File: config.mk
export PLATFORM = asap7
export DESIGN_NAME = lsu_mem_stage
export DESIGN_NICKNAME = d
export VERILOG_FILES = /design/src/rtl/lsu_mem_stage.sv
export SDC_FILE = /design/constraint.sdc
export NUM_CORES = 1
export LEC_CHECK = 0
export ABC_AREA = 1
export BUFFER_PORTS_ARGS = -buffer_cell BUFx3_ASAP7_75t_R
export CORE_ASPECT_RATIO = 1.1
export CORE_UTILIZATION = 60
export CORNER = TC
export DETAILED_ROUTE_END_ITERATION = 7
export PLACE_DENSITY = 0.95
export SKIP_LAST_GASP = 1
export SLEW_MARGIN = 10
export SYNTH_ARGS = -nofsm -noshare
export SYNTH_HDL_FRONTEND = slang
export SYNTH_SLANG_ARGS = --single-unit
File: constraint.sdc
# times in ps, capacitances in fF
create_clock -name clk -period 480 [get_ports clk]
set_input_delay 24 -clock clk [delete_from_list [all_inputs] [get_ports clk]]
set_output_delay 24 -clock clk [all_outputs]
set_load 0.5 [all_outputs]
File: src/rtl/lsu_mem_stage.sv
// Memory-access stage behind the execute ALU. ALU results either pass straight
// to writeback through one register stage, or become a load/store address for
// a single data-memory bus transaction. Upstream is stalled while the bus is busy.
//
// Handshake: an instruction is accepted on a rising edge where in_valid and
// in_ready are both high; in_ready is high exactly when the FSM is IDLE. The
// bus side holds dmem_req and all dmem_* payload stable until a rising edge
// that samples dmem_ack high. out_valid is a one-cycle pulse with no ready.
module lsu_mem_stage #(
    parameter int XLEN = 32,
    parameter int RD_W = 5
) (
    input  logic            clk,
    input  logic            rst_n,
    input  logic            in_valid,
    output logic            in_ready,
    input  logic [6:0]      in_op,
    input  logic [2:0]      in_func,
    input  logic [XLEN-1:0] alu_result,
    input  logic [XLEN-1:0] store_data,
    input  logic [RD_W-1:0] in_rd,
    output logic            dmem_req,
    output logic            dmem_we,
    output logic [XLEN-1:0] dmem_addr,
    output logic [XLEN-1:0] dmem_wdata,
    output logic [3:0]      dmem_wstrb,
    input  logic            dmem_ack,
    input  logic [XLEN-1:0] dmem_rdata,
    output logic            out_valid,
    output logic            out_we,
    output logic [RD_W-1:0] out_rd,
    output logic [XLEN-1:0] out_data,
    output logic            out_err
);

    typedef enum logic {IDLE = 1'b0, BUS = 1'b1} state_t;

    state_t          state, state_nx;
    logic            accept;
    logic            is_load, is_store, is_branch, is_mem;
    logic            f3_legal, misaligned, mem_go;
    logic [1:0]      off;
    logic [3:0]      wstrb_nx;
    logic [XLEN-1:0] wdata_nx;
    logic [XLEN-1:0] lane;
    logic [XLEN-1:0] load_data;

    // Per-transaction context kept while the bus is busy
    logic            ld_q;
    logic [2:0]      f3_q;
    logic [1:0]      off_q;
    logic [RD_W-1:0] rd_q;

    assign in_ready = (state == IDLE);
    assign accept   = in_valid & in_ready;
    // Request is a decode of the state register so reset drops it asynchronously
    assign dmem_req = (state == BUS);
    assign off      = alu_result[1:0];

    // Decode opcode, funct3 legality, alignment and store lane placement
    always_comb begin
        is_load    = (in_op == 7'b0000011);
        is_store   = (in_op == 7'b0100011);
        is_branch  = (in_op == 7'b1100011);
        is_mem     = is_load | is_store;
        f3_legal   = 1'b0;
        if (is_load)
            f3_legal = (in_func == 3'b000) | (in_func == 3'b001) | (in_func == 3'b010) |
                       (in_func == 3'b100) | (in_func == 3'b101);
        else if (is_store)
            f3_legal = (in_func == 3'b000) | (in_func == 3'b001) | (in_func == 3'b010);
        // funct3[1:0] encodes access width for every legal load/store
        misaligned = ((in_func[1:0] == 2'b01) & off[0]) |
                     ((in_func[1:0] == 2'b10) & (off != 2'b00));
        mem_go     = is_mem & f3_legal & ~misaligned;
        wstrb_nx   = 4'b1111;
        wdata_nx   = store_data;
        case (in_func[1:0])
            2'b00: begin
                wstrb_nx = 4'b0001 << off;
                wdata_nx = {4{store_data[7:0]}};
            end
            2'b01: begin
                wstrb_nx = 4'b0011 << off;
                wdata_nx = {2{store_data[15:0]}};
            end
            default: begin
                wstrb_nx = 4'b1111;
                wdata_nx = store_data;
            end
        endcase
    end

    // Select the addressed byte/half from the read word and extend it
    always_comb begin
        lane      = dmem_rdata >> {off_q, 3'b000};
        load_data = dmem_rdata;
        case (f3_q)
            3'b000:  load_data = {{24{lane[7]}}, lane[7:0]};
            3'b001:  load_data = {{16{lane[15]}}, lane[15:0]};
            3'b100:  load_data = {24'd0, lane[7:0]};
            3'b101:  load_data = {16'd0, lane[15:0]};
            default: load_data = dmem_rdata;
        endcase
    end

    // State register
    always_ff @(posedge clk or negedge rst_n) begin
        if (!rst_n) state <= IDLE;
        else        state <= state_nx;
    end

    // Next state: a legal memory op enters BUS, ack returns to IDLE
    always_comb begin
        state_nx = state;
        case (state)
            IDLE:    if (accept && mem_go) state_nx = BUS;
            BUS:     if (dmem_ack) state_nx = IDLE;
            default: state_nx = IDLE;
        endcase
    end

    // Bus payload, transaction context and writeback registers
    always_ff @(posedge clk or negedge rst_n) begin
        if (!rst_n) begin
            dmem_we    <= 1'b0;
            dmem_addr  <= '0;
            dmem_wdata <= '0;
            dmem_wstrb <= 4'b0000;
            out_valid  <= 1'b0;
            out_we     <= 1'b0;
            out_rd     <= '0;
            out_data   <= '0;
            out_err    <= 1'b0;
            ld_q       <= 1'b0;
            f3_q       <= 3'b000;
            off_q      <= 2'b00;
            rd_q       <= '0;
        end else begin
            out_valid <= 1'b0;
            out_we    <= 1'b0;
            out_err   <= 1'b0;
            if (accept) begin
                if (mem_go) begin
                    dmem_we    <= is_store;
                    dmem_addr  <= {alu_result[XLEN-1:2], 2'b00};
                    dmem_wdata <= is_store ? wdata_nx : '0;
                    dmem_wstrb <= is_store ? wstrb_nx : 4'b0000;
                    ld_q       <= is_load;
                    f3_q       <= in_func;
                    off_q      <= off;
                    rd_q       <= in_rd;
                end else begin
                    // ALU result, or a rejected load/store reported as an error
                    out_valid <= 1'b1;
                    out_rd    <= in_rd;
                    out_data  <= alu_result;
                    out_err   <= is_mem;
                    out_we    <= ~is_mem & ~is_branch & (in_rd != '0);
                end
            end else if (state == BUS && dmem_ack) begin
                out_valid <= 1'b1;
                out_rd    <= rd_q;
                out_data  <= ld_q ? load_data : {dmem_addr[XLEN-1:2], off_q};
                out_we    <= ld_q & (rd_q != '0);
            end
        end
    end

endmodule

==> results.txt, run 1 <==
* Run status: finished clean
* Boundary Pins: 226
- The tree built by TritonCTS fans out to between 100 and 150 sinks.
* Die H: 16.9 um
- Length of routed M4 wiring: 578 um
* CTS root buffer: BUFx4_ASAP7_75t_R
* Largest net degree at the start of global routing: 64
* Post-synth cell types: 31
* Endpoints failing hold: 0
* Clock buffers created by TritonCTS: 17
* Kind of cell adding the most delay to the critical path: simple AND/OR/NAND/NOR gates
- In this run the worst path has a maximum fanout of 42.
- The synthesized design contains between 100 and 150 register bits.
- For the worst setup path, the data arrival time is 484 ps.
* Number of cells in the finished layout apart from fillers: 1605
- The startpoint identified for the worst register-to-register timing path is dmem_req.
* Tightest slew margin relative to the limit: 26.6%
- F_max: around 2.5 GHz
- Post-CTS Setup Inserts: 0
- Layout area overhead: 37.8%
- Across every metal layer, demand over resource in global routing totals 17.5%.
- Per-cell via count in the routed design: 7.02
- After floorplanning, the core was divided into 54 placement rows.
- Netlist Area Pre-Place: 121 um^2
* Crit-path cells: AND2x2 > INVx3 > NOR2x2 > NAND2x2 > OAI21x1 > BUFx2
- Summed over its instances, the top area cell type makes up approximately 37% of the synthesized netlist area.
- Total overflow reported by the global router: 0
* Clock tree skew after final layout: roughly 5.4 ps
* Total routed wire length on the M2 layer: approximately 960 um
* Crit-path max cell delay: 102 ps
* Clock insertion delay at the later pin of the skew report: 84 ps
- First-pass GRT wire length: 5760 um
- Adding up every negative setup slack in the final design gives 0 ps.
- Maximum root-to-sink buffer count: 2
- The critical path contains buffers and inverters numbering 2 combined.
* DIE AREA: 263 um^2
- Destination of the worst hold path: out_data[2]
* Peak supply drop: 2.59 mV
- Reported max-cap violation count: 0
- Via count: approximately 11000
* Overall power of the completed layout: ~850 uW
- The number of antenna diodes in the final layout is 0.
- After clock tree synthesis, the clock-pin slew on the worst setup and hold paths is 14 ps.
- Post-route ant nets: 0
* Final critical-path share of the clock period: roughly 85%
- Cells with a size suffix above 1 make up 38.7% of the layout.
- For this run, design rule violations remaining after detail routing come to 0.
- Setup violations remaining at the end of the flow were counted as 0.
- Detailed placement HPWL: approximately 2300 um
- STA classifies the critical path startpoint as a register.
* Post-Synthesis Mean Instance Area: 0.128 um^2
- For this block, the initial DRC count from the detailed router was slightly below 300.
- Routability congestion estimate from global placement: 0.604
- Slack of the worst reg-to-reg path: 73 ps
- The critical path in this run is classified as reg -> reg.
- The final max-slew violation count is 0.
- Top cell type by total area after synthesis: DFFASRHQNx1_ASAP7_75t_R
- Counting tap cells, the placed design contains a total of 1349 instances.
* Core area: 197 um^2
* Setup repair after global routing missed its margin: no
- By area the synthesized netlist is led by DFFASRHQNx1_ASAP7_75t_R 37%, OAI21x1_ASAP7_75t_R 17%, NAND2x1_ASAP7_75t_R 9.4%.
* Hold path startpoint: alu_result[2]
- For the pin with the worst max-slew slack, the measured transition is 235 ps.
- The filler cells instantiated in the layout total 666.
* Cell depth of the worst flop-to-flop path: 6
- Total Routed Length: 3770 um
* Launch point of the worst path: dmem_req
- Dividing total power by cell area gives a power density of 5050 nW/um^2.
* M3 wirelength from detailed routing: 2040 um
- Critical Path RT: between 500 and 600 ps
* Die span in x: between 15 and 20 um
- Counting every instance in the synthesized netlist gives 948.
* Destination of the worst register-to-register timing path: dmem_wdata[31]
* CTS tree: done
- Fraction of the yosys area taken by sequential cells: 37.1%
* Routed len/inst: between 2 and 2.5 um
* Slowest CP cell: NAND2x2_ASAP7_75t_R
- The via count of the first global-routing pass was ~11000.
- The worst hold path passes through 6 cells.
* Detailed-router iteration count before antenna repair: 4
* Fin nets: 1600
* P_leak: roughly 140 nW
* Number of port buffers: 223
- Endpoint type of the worst setup path: register
- Shortest clock period the worst path allows after layout: 407 ps
* Initial Utilization: 61.7%
- Synth warnings: 1
* H-Tree Level Count: 4
- The path class of the tightest hold or removal check is in -> reg.
-- final cells by class --
cell class | count | area [um^2] | area share [%]
clock inverter | 5 | 0.408 | 0.244
tap | 108 | 3.15 | 1.88
inverter | 159 | 7.06 | 4.22
clock buffer | 26 | 4.80 | 2.87
tie | 121 | 5.29 | 3.16
sequential | 119 | 45.1 | 27.0
timing repair buffer | 466 | 37.7 | 22.5
multi-input combinational | 601 | 63.8 | 38.1
-- cells in the mapped netlist --
cell and count:
AND2x2_ASAP7_75t_R 12, AND3x1_ASAP7_75t_R 37, AO21x1_ASAP7_75t_R 27, AO32x1_ASAP7_75t_R 1, AOI21x1_ASAP7_75t_R 71, AOI22x1_ASAP7_75t_R 1
BUFx2_ASAP7_75t_R 48, BUFx3_ASAP7_75t_R 12, BUFx4_ASAP7_75t_R 1, BUFx4f_ASAP7_75t_R 3, BUFx6f_ASAP7_75t_R 3, DFFASRHQNx1_ASAP7_75t_R 119
INVx1_ASAP7_75t_R 156, INVx2_ASAP7_75t_R 1, INVx3_ASAP7_75t_R 2, NAND2x1_ASAP7_75t_R 130, NAND2x2_ASAP7_75t_R 3, NAND3x1_ASAP7_75t_R 32
NOR2x1_ASAP7_75t_R 39, NOR2x2_ASAP7_75t_R 3, NOR3x2_ASAP7_75t_R 1, OA211x2_ASAP7_75t_R 8, OA21x2_ASAP7_75t_R 44, OAI21x1_ASAP7_75t_R 177
OAI22x1_ASAP7_75t_R 2, OR2x2_ASAP7_75t_R 8, OR3x1_ASAP7_75t_R 3, OR4x1_ASAP7_75t_R 1, OR5x1_ASAP7_75t_R 1, TIEHIx1_ASAP7_75t_R 1
TIELOx1_ASAP7_75t_R 1
-- stage by stage --
step,setup WS [ps],hold WS (ps),instance area (um^2),utilization (%)
3_3_place_gp,101,48.7,146,74.0
3_5_place_dp,94.7,49.3,146,74.0
5_1_grt,62.3,0.206,167,85.0
4_1_cts,86.3,0.0165,167,85.0
6_report,72.7,2.73,167,85.0
2_1_floorplan,171,2.84,127,-
-- cells in the final DEF (no fill, tap or decap), types with 3 or more instances in the layout --
master / synthesis / final
AND2x2_ASAP7_75t_R: 12 / 12
AND3x1_ASAP7_75t_R: 37 / 37
AO21x1_ASAP7_75t_R: 27 / 27
AOI21x1_ASAP7_75t_R: 71 / 71
BUFx10_ASAP7_75t_R: 0 / 19
BUFx2_ASAP7_75t_R: 48 / 227
BUFx3_ASAP7_75t_R: 12 / 238
BUFx8_ASAP7_75t_R: 0 / 5
DFFASRHQNx1_ASAP7_75t_R: 119 / 119
INVx1_ASAP7_75t_R: 156 / 155
INVx3_ASAP7_75t_R: 2 / 6
NAND2x1_ASAP7_75t_R: 130 / 130
NAND2x2_ASAP7_75t_R: 3 / 3
NAND3x1_ASAP7_75t_R: 32 / 32
NOR2x1_ASAP7_75t_R: 39 / 39
NOR2x2_ASAP7_75t_R: 3 / 3
OA211x2_ASAP7_75t_R: 8 / 8
OA21x2_ASAP7_75t_R: 44 / 44
OAI21x1_ASAP7_75t_R: 177 / 177
OR2x2_ASAP7_75t_R: 8 / 8
OR3x1_ASAP7_75t_R: 3 / 3
TIEHIx1_ASAP7_75t_R: 1 / 119
-- worst reg2reg max path, stage by stage (launching register included) --
cell and delay (ps):
DFFASRHQNx1_ASAP7_75t_R 59, AND2x2_ASAP7_75t_R 50, INVx3_ASAP7_75t_R 76, NOR2x2_ASAP7_75t_R 50, NAND2x2_ASAP7_75t_R 103, OAI21x1_ASAP7_75t_R 35
BUFx2_ASAP7_75t_R 28
-- layer usage --
metal	share of wire, %	global-route usage (%)	vias to the layer above
M6	0	0	0
M4	15	6.52	189
M3	54	39.8	1184
M1	-	-	4000
M7	0	0	-
M5	5.1	6.01	0
M2	25	32.6	5902
-- power by group --
part	total [mW]	switching, mW	internal, mW
combinational	0.255	0.139	0.116
clock	0.333	0.128	0.206
sequential	0.257	0.0129	0.245
total	0.846	0.279	0.566
-- worst max-delay path by stage --
stage,end,slack [ps],cells past startpoint
after floorplan,out_data[22],171,11
after global routing,dmem_wdata[31],62,6
after CTS,out_data[26],86,10
final,dmem_wdata[31],73,6
after global placement,out_rd[1],101,8
after detailed placement,out_rd[2],95,8
-- flip-flops by register name, summed over array words and instances, names as in the netlist --
signal and cells:
dmem_wdata 32, dmem_addr 30, out_err 1, out_rd 5, dmem_wstrb 4, dmem_we 1
out_data 32, f3_q 3, off_q 2, out_we 1, dmem_req 1, out_valid 1
ld_q 1, rd_q 5
-- what timing repair did --
item                                   CTS  global route
hold buffers                           225             0
gates resized for setup                  0             0
endpoints found under the hold margin  182             0
-- kinds of logic after synthesis --
kind of cell / after synthesis / share of synthesized area, %
AO/OA/AOI/OAI: 331 / 30.7
flip-flops: 119 / 37.1
other: 2 / 0.0720
AND/OR/NAND/NOR: 270 / 21.9
buffers and inverters: 226 / 10.3
Note: power is estimated with default switching activity, not from simulation.
==> inputs of run 2 (changes only) <==
--- a/config.mk
+++ b/config.mk
@@ -8,10 +8,10 @@
 export ABC_AREA = 1
 export BUFFER_PORTS_ARGS = -buffer_cell BUFx3_ASAP7_75t_R
 export CORE_ASPECT_RATIO = 1.1
-export CORE_UTILIZATION = 60
+export CORE_UTILIZATION = 56
 export CORNER = TC
 export DETAILED_ROUTE_END_ITERATION = 7
-export PLACE_DENSITY = 0.95
+export PLACE_DENSITY = 0.9
 export SKIP_LAST_GASP = 1
 export SLEW_MARGIN = 10
 export SYNTH_ARGS = -nofsm -noshare
==> constraint.sdc (replaced) <==
# times in ps, capacitances in fF
create_clock -name clk -period 392 [get_ports clk]
set_input_delay 19.6 -clock clk [delete_from_list [all_inputs] [get_ports clk]]
set_output_delay 19.6 -clock clk [all_outputs]
set_load 0.5 [all_outputs]
==> results.txt, run 2 (same netlist as run 1, synthesis figures left out) <==
* Post-CTS Setup Inserts: 0 (unchanged)
* Clock buffers created by TritonCTS: 17 (unchanged)
* Reported max-cap violation count: 0 (unchanged)
- Post-CTS sizing: 0 (unchanged)
- Crit-path max cell delay: 69 ps (-33 ps)
* Peak supply drop: 2.65 mV (+2.1%)
- The number of antenna-violating nets in the routed design is 0 (unchanged).
- The total routed wire length on the M2 layer came to 974 um (+2.0%).
* Final critical-path share of the clock period: 89.4% (+4.6 points)
- Die H: 17.4 um (+3.1%)
- Crit path arrival time: 412 ps (-72 ps)
- Routability congestion estimate from global placement: 0.599 (-0.81%)
- Via count: 11200 (-0.64%)
- Setup repair after global routing left no endpoint under its margin.
- The final max-slew violation count came to 0 (unchanged).
- The area occupied by multi-input gates is 63.8 um^2 (unchanged).
- Kind of start point of the critical path: register
* Fin nets: 1627 (+1.7%)
- The required time of the critical path is 454 ps (-103 ps).
- The leakage power summed over all cells came to 143 nW (+1.8%).
* Via count of the first global-routing pass: 10800 (+1.1%)
- Clock insertion delay at the later pin of the skew report: 84 ps (about the same)
* Slowest CP cell: DFFASRHQNx1_ASAP7_75t_R
- The footprint of the flip-flops and latches came to 45.1 um^2 (unchanged).
- Hold Path Class: in -> reg
* Power Dens Cells: 6070 nW/um^2 (+20%)
- The M4 wire length was 513 um (-11%).
- Worst-path clk slew: 14 ps (about the same)
- The routed length per placed instance is 2.19 um (-6.5%).
* Cts hold-fix bufs: 245 (+8.9%)
- Die span in x: 16.0 um (+3.1%)
- The final wirelength was 3590 um (-4.7%).
- Slew @ Worst Pin: 254 ps (+19.3 ps)
- The top-level I/O count is 226 (unchanged).
- Number of port buffers: 223 (unchanged)
- The global-route total usage across every layer is 15.6% (-1.9 points).
* Per-cell via count in the routed design: 6.85 (-2.5%)
- The pin count of the biggest net entering global routing was 85 (+33%).
- The signal on the critical path passes through BUFx6f > OAI21x1 > NOR2x1 > INVx1 > AOI21x1 > NOR2x1 > BUFx3 > NAND2x1 > AOI21x1 > BUFx2 > OAI21x1.
* Endpoints failing hold: 0 (unchanged)
- DIE AREA: 280 um^2 (+6.3%)
* CTS tree: done
* M3 wirelength from detailed routing: 1950 um (-4.4%)
- The achievable clock frequency is 2.85 GHz (+16%).
- The top cell types in the final layout, fill and taps aside, are 247 x BUFx2_ASAP7_75t_R, 242 x BUFx3_ASAP7_75t_R, 177 x OAI21x1_ASAP7_75t_R.
* Maximum root-to-sink buffer count: 2 (unchanged)
- First-pass GRT wire length: 5550 um (-3.7%)
- The library cell used most frequently in the layout, excluding fill and tap cells, is BUFx2_ASAP7_75t_R.
* Run status: finished clean
- CTS root buffer: BUFx4_ASAP7_75t_R
- The initial cell density of the core is 57.4% (-4.3 points).
- The number of detailed-routing iterations run before antenna repair was 4 (unchanged).
* DRC violation count after routing: 0 (unchanged)
- Iter 0 DRT Violations: 281 (-2.8%)
- The setup TNS is 0 ps (unchanged).
* Clock tree skew after final layout: 5.33 ps (-0.111 ps)
- The setup violation total in the final timing report came to 0 (unchanged).
* Classification of the worst setup path: reg -> reg
- Crit Path Max Fanout: 36 (-14%)
- The number of fillers in the final layout came to 839 (+26%).
- Antenna diodes: 0 (unchanged)
- The total clock sinks is 119 (unchanged).
- The clock period minus worst slack came to 351 ps (-56.8 ps).
- The post-layout utilization of the core is 80.2% (-4.9 points).
* Site Rows: 56 (+3.7%)
* Detailed placement HPWL: 2300 um (+1.6%)
- The worst setup path is captured at a register.
* Registers with the most flip-flops: dmem_wdata x32, out_data x32, dmem_addr x30
* Core area: 211 um^2 (+7.4%)
* Fraction of layout cells with a size suffix above 1: 39.8% (+1.1 points)
- Layout area overhead: 39.5%
- Total overflow reported by the global router: 0 (unchanged)
- H-Tree Level Count: 4 (unchanged)
- Tightest slew margin relative to the limit: 20.5% (-6.0 points)
[run 2: per-stage QoR]
step	total power [mW]	hold WS [ps]	cell area, um^2	setup slack (ps)	std cells
final	1.03	2.39	170	41.5	1636
after global routing	1.05	1.24	170	28.9	1636
after CTS	1.02	1.52	169	44.1	1635
after detailed placement	0.592	44.7	146	55.9	1359
after global placement	0.589	44.0	146	61.3	1359
after floorplan	0.499	-1.56	127	82.7	1067
[run 2: worst paths after layout]
path | cells after the start | startpoint | slack [ps] | to
hold reg to reg | 1 | rd_q[0] | 56 | rd_q[0]
hold / removal | 4 | in_op[0] | 2 | out_err
setup / recovery | 11 | off_q[0] | 41 | out_data[24]
setup reg to reg | 11 | off_q[0] | 41 | out_data[24]
max in group asynchronous | 5 | rst_n | 271 | dmem_we
min in group asynchronous | 5 | rst_n | 8 | dmem_addr[5]
[run 2: metal layers]
layer | up-vias | part of all wire (%) | global-route usage [%]
M1 | 4054 | - | -
M2 | 5904 | 27 | 30.4
M3 | 1080 | 54 | 35.2
M4 | 165 | 14 | 5.75
M5 | 0 | 4.2 | 4.39
M6 | 0 | 0 | 0
M7 | - | 0 | 0
[run 2: power breakdown]
group          internal, mW  total [mW]  switching [mW]  leakage, nW
combinational         0.146       0.315           0.169          115
clock                 0.240       0.400           0.161         7.39
sequential            0.299       0.315          0.0154         20.7
[run 2: worst max-delay path: cells and delay by family, from the launching register on]
kind                   cells  cell delay [ps]
AND/OR/NAND/NOR            3               70
flip-flops                 1               69
buffers and inverters      4              122
AO/OA/AOI/OAI              4               60
[run 2: layout make-up]
type	instances	area share (%)
multi-input cells	601	37.6
clock buffers	23	2.60
clock inverters	8	0.439
well taps	112	1.93
inverters	159	4.16
tie cells	121	3.12
flip-flops and latches	119	26.6
repair buffers	493	23.5
==> inputs of run 3 (changes only) <==
--- a/config.mk
+++ b/config.mk
@@ -5,10 +5,10 @@
 export SDC_FILE = /design/constraint.sdc
 export NUM_CORES = 1
 export LEC_CHECK = 0
-export ABC_AREA = 1
+export ABC_AREA = 0
 export BUFFER_PORTS_ARGS = -buffer_cell BUFx3_ASAP7_75t_R
 export CORE_ASPECT_RATIO = 1.1
-export CORE_UTILIZATION = 56
+export CORE_UTILIZATION = 54
 export CORNER = TC
 export DETAILED_ROUTE_END_ITERATION = 7
 export PLACE_DENSITY = 0.9
==> results.txt, run 3 <==
* Routability congestion estimate from global placement: 0.576 (-3.9%)
* Number of pins exceeding their max-slew limit in the final report: 0 (unchanged)
* Registers with the most flip-flops: dmem_wdata x32, out_data x32, dmem_addr x30
- The number of placed instances with taps included is 1157 (-15%).
- The flow ran to the end, and the final reports show no timing, DRC or antenna violations.
- The power density relative to cell area was 6540 nW/um^2 (+7.6%).
- Tightest slew margin relative to the limit: 30.5% (+10 points)
* Part of the power in registers: 32.5% (+1.9 points)
* Hold Path Class: in -> reg
* Placed instance area: 128 um^2 (-13%)
* Per-cell via count in the routed design: 7.04 (+2.8%)
- Antenna diodes: 0 (unchanged)
* P_leak: 127 nW (-11%)
- The worst hold path terminates at out_data[15].
- Fin nets: 1419 (-13%)
- Setup Slack @ Placement: 75.5 ps (+19.7 ps)
* Top_reg_cell synth: DFFASRHQNx1_ASAP7_75t_R
- The post-synthesis cell area came to 102 um^2 (-16%).
- The number of buffers added by the clock tree synthesis step came to 17 (unchanged).
- Number of inserted filler cells in the final layout: 756 (-9.9%)
* Kind of start point of the critical path: register
- Site Rows: 53 (-5.4%)
- The count of warnings emitted by yosys came to 1 (unchanged).
- The actual slew at the worst max-slew pin came to 222 ps (-32.0 ps).
- The clock period minus worst slack was 367 ps (+16.1 ps).
- The total clock sinks was 119 (unchanged).
- Destination of the worst register-to-register timing path: out_data[27]
* GR Layer Usage M3: 32.2% (-3.0 points)
- Initial Utilization: 54.8% (-2.6 points)
- The internal power summed over all cells came to 694 uW (+1.3%).
* Critical Path RT: 455 ps (about the same)
- The area share of the largest cell type after synthesis is 44.0% (+6.9 points).
* Total global routing track utilization: 15.0% (-0.65 points)
- Setup repair after global routing left no endpoint under its margin.
- The total DRC errors in the routed layout is 0 (unchanged).
- The maximum ir drop on the vdd rail is 2.52 mV (-4.7%).
- Number of port buffers: 223 (unchanged)
- Die span in x: 15.1 um (-5.7%)
* Crit Path Max Fanout: 54 (+50%)
- The clock transition at the register clock pins on the worst setup and hold paths after CTS came to 15 ps (about the same).
- Clock tree synthesis selected as its root buffer the cell BUFx4_ASAP7_75t_R.
- The total congestion overflow was 0 (unchanged).
- Most frequent cell after synthesis: INVx1_ASAP7_75t_R
- The final worst clock skew came to 4.87 ps (-0.465 ps).
* Number of endpoints failing setup at the final stage: 0 (unchanged)
* H-Tree Level Count: 4 (unchanged)
* Die H: 16.5 um (-5.7%)
- The arrival time of data at the critical path endpoint is 430 ps (+18 ps).
* Finished Cell Area: 150 um^2 (-12%)
- The critical path in this run is classified as reg -> reg.
* Fraction of M4 tracks used by global routing: 5.52% (-0.23 points)
- Worst setup slack after layout: 25.3 ps (-16.1 ps)
* Layout area overhead: 46.3%
- TritonCTS built the clock tree.
* Routed len/inst: 2.18 um (-0.65%)
- The share of the clock period used by the worst path came to 93.5% (+4.1 points).
* Endpoint type of the worst setup path: register
- Area occupied by multi-input gates: 47.2 um^2 (-26%)
- Total Routed Length: 3100 um (-14%)
* Busiest layer in global routing: M3
- Iter 0 DRT Violations: 299 (+6.4%)
- The post-layout instance count excluding filler cells came to 1421 (-13%).
* Via count: 10000 (-11%)
- Hold path startpoint: dmem_rdata[15]
- The library cell used most frequently in the layout, excluding fill and tap cells, is BUFx2_ASAP7_75t_R.
* Area of all sequential standard cells: 45.1 um^2 (unchanged)
- The reg-to-reg setup timing slack came to 25 ps (-16 ps).
- Overall power of the completed layout: 980 uW (-4.8%)
- Commonest non-fill, non-tap cells in the layout: 235 x BUFx2_ASAP7_75t_R, 234 x BUFx3_ASAP7_75t_R, 132 x INVx1_ASAP7_75t_R
* F_max: 2.73 GHz (-4.4%)
- The number of antenna-violating nets in the routed design came to 0 (unchanged).
- The core area was 187 um^2 (-12%).
* Clock network fraction of design power: 40.9% (+2.0 points)
* First-pass GRT wire length: 4720 um (-15%)
- The insertion delay to the later sink of the worst-skew pair came to 83 ps (about the same).
- GR Layer Usage M2: 30.8% (+0.42 points)
- The synthesized design spends more area on one cell type than any other, namely DFFASRHQNx1_ASAP7_75t_R.
* Combinational cell fraction of total power: 26.6% (-4.0 points)
* Asr flop ratio synth: 100% (unchanged)
- Post-Synthesis Mean Instance Area: 0.136 um^2 (+6.4%)
- Hold Crit Depth: 5 (+1)
- The share of the yosys chip area belonging to registers was 44.0% (+6.9 points).
- The pin count of the biggest net entering global routing came to 84 (-1.2%).
- Leading post-synthesis cells by instance count: 132 x INVx1_ASAP7_75t_R, 119 x DFFASRHQNx1_ASAP7_75t_R, 85 x OA21x2_ASAP7_75t_R
* Net load switching power: 286 uW (-17%)
* Reported max-cap violation count: 0 (unchanged)
- The post-layout utilization of the core is 80.2% (about the same).
- Final hold slack: 1.73 ps (-0.657 ps)
- DIE AREA: 249 um^2 (-11%)
- Switching part of the total power: 29.2% (-4.3 points)
- Dominant cells by area after synthesis: DFFASRHQNx1_ASAP7_75t_R 44%, OA21x2_ASAP7_75t_R 8.5%, NAND2x1_ASAP7_75t_R 5.9%
- The top-level I/O count came to 226 (unchanged).
- The number of gates given a new drive strength after cts came to 0 (unchanged).
* Detailed placement HPWL: 1900 um (-17%)
- Endpoints failing hold: 0 (unchanged)
- The number of distinct standard cells referenced by the synthesized netlist came to 27 (-13%).
- In this run the critical register-to-register path is launched from dmem_req.
- The number of detailed-routing iterations run before antenna repair was 4 (unchanged).
- The setup TNS is 0 ps (unchanged).
- Count of state elements after synthesis: 119 (unchanged)
* Via count of the first global-routing pass: 9128 (-15%)
* Cell depth of the worst flop-to-flop path: 7 (-4)
- Post-Synthesis Cells: 752 (-21%)
* Maximum root-to-sink buffer count: 2 (unchanged)
* Fraction of layout cells with a size suffix above 1: 49.7% (+9.8 points)
-- run 3: worst max-delay path by stage --
stage,startpoint,end,slack (ps),depth (start not counted)
after floorplan,off_q[0],out_data[31],78,8
after global placement,off_q[0],out_data[31],79,7
after detailed placement,off_q[0],out_data[25],76,7
after CTS,off_q[0],out_data[31],57,8
after global routing,dmem_req,out_data[27],28,7
final,dmem_req,out_data[27],25,7
-- run 3: timing repair --
item | in CTS | in global routing
setup buffers | 0 | 0
hold buffers | 229 | 5
hold endpoints to repair | 153 | 6
-- run 3: layer usage --
| metal | share of wire, % | routed length, um |
|---|---|---|
| M7 | 0 | 0 |
| M6 | 0 | 0 |
| M5 | 4.0 | 125 |
| M4 | 17 | 527 |
| M3 | 51 | 1580 |
| M2 | 28 | 860 |
-- run 3: cell families (layout without fill, tap and decap cells) --
family                 after synthesis  in the layout  synth area share, %
and+or+nand+nor                    137            137                 11.8
buffers and inverters              191            635                 9.87
AOI/OAI and AO/OA                  303            303                 34.2
DFF                                119            119                 44.0
other                                2            121               0.0853
-- run 3: final cells by class --
type	count	share of cell area [%]
clock buffer	25	3.17
clock inverter	5	0.272
inverter	132	3.85
timing repair buffer	473	25.6
sequential	119	30.1
tap	106	2.06
multi-input combinational	440	31.5
tie	121	3.53
-- run 3: power by group through the flow --
stage                     registers (mW)  clock network [mW]  logic, mW
after CTS                          0.317               0.400      0.253
after floorplan                    0.319                   0      0.131
after detailed placement           0.323                   0      0.211
after global placement             0.323                   0      0.209
after global routing               0.319               0.413      0.271
final                              0.318               0.401      0.261
-- run 3: worst max-delay path, cell delays in order, from the launching register on --
cell and delay (ps):
DFFASRHQNx1_ASAP7_75t_R 79, AND2x2_ASAP7_75t_R 64, AOI21x1_ASAP7_75t_R 29, BUFx10_ASAP7_75t_R 38, AOI21x1_ASAP7_75t_R 26, BUFx2_ASAP7_75t_R 28
AOI22x1_ASAP7_75t_R 13, BUFx2_ASAP7_75t_R 26
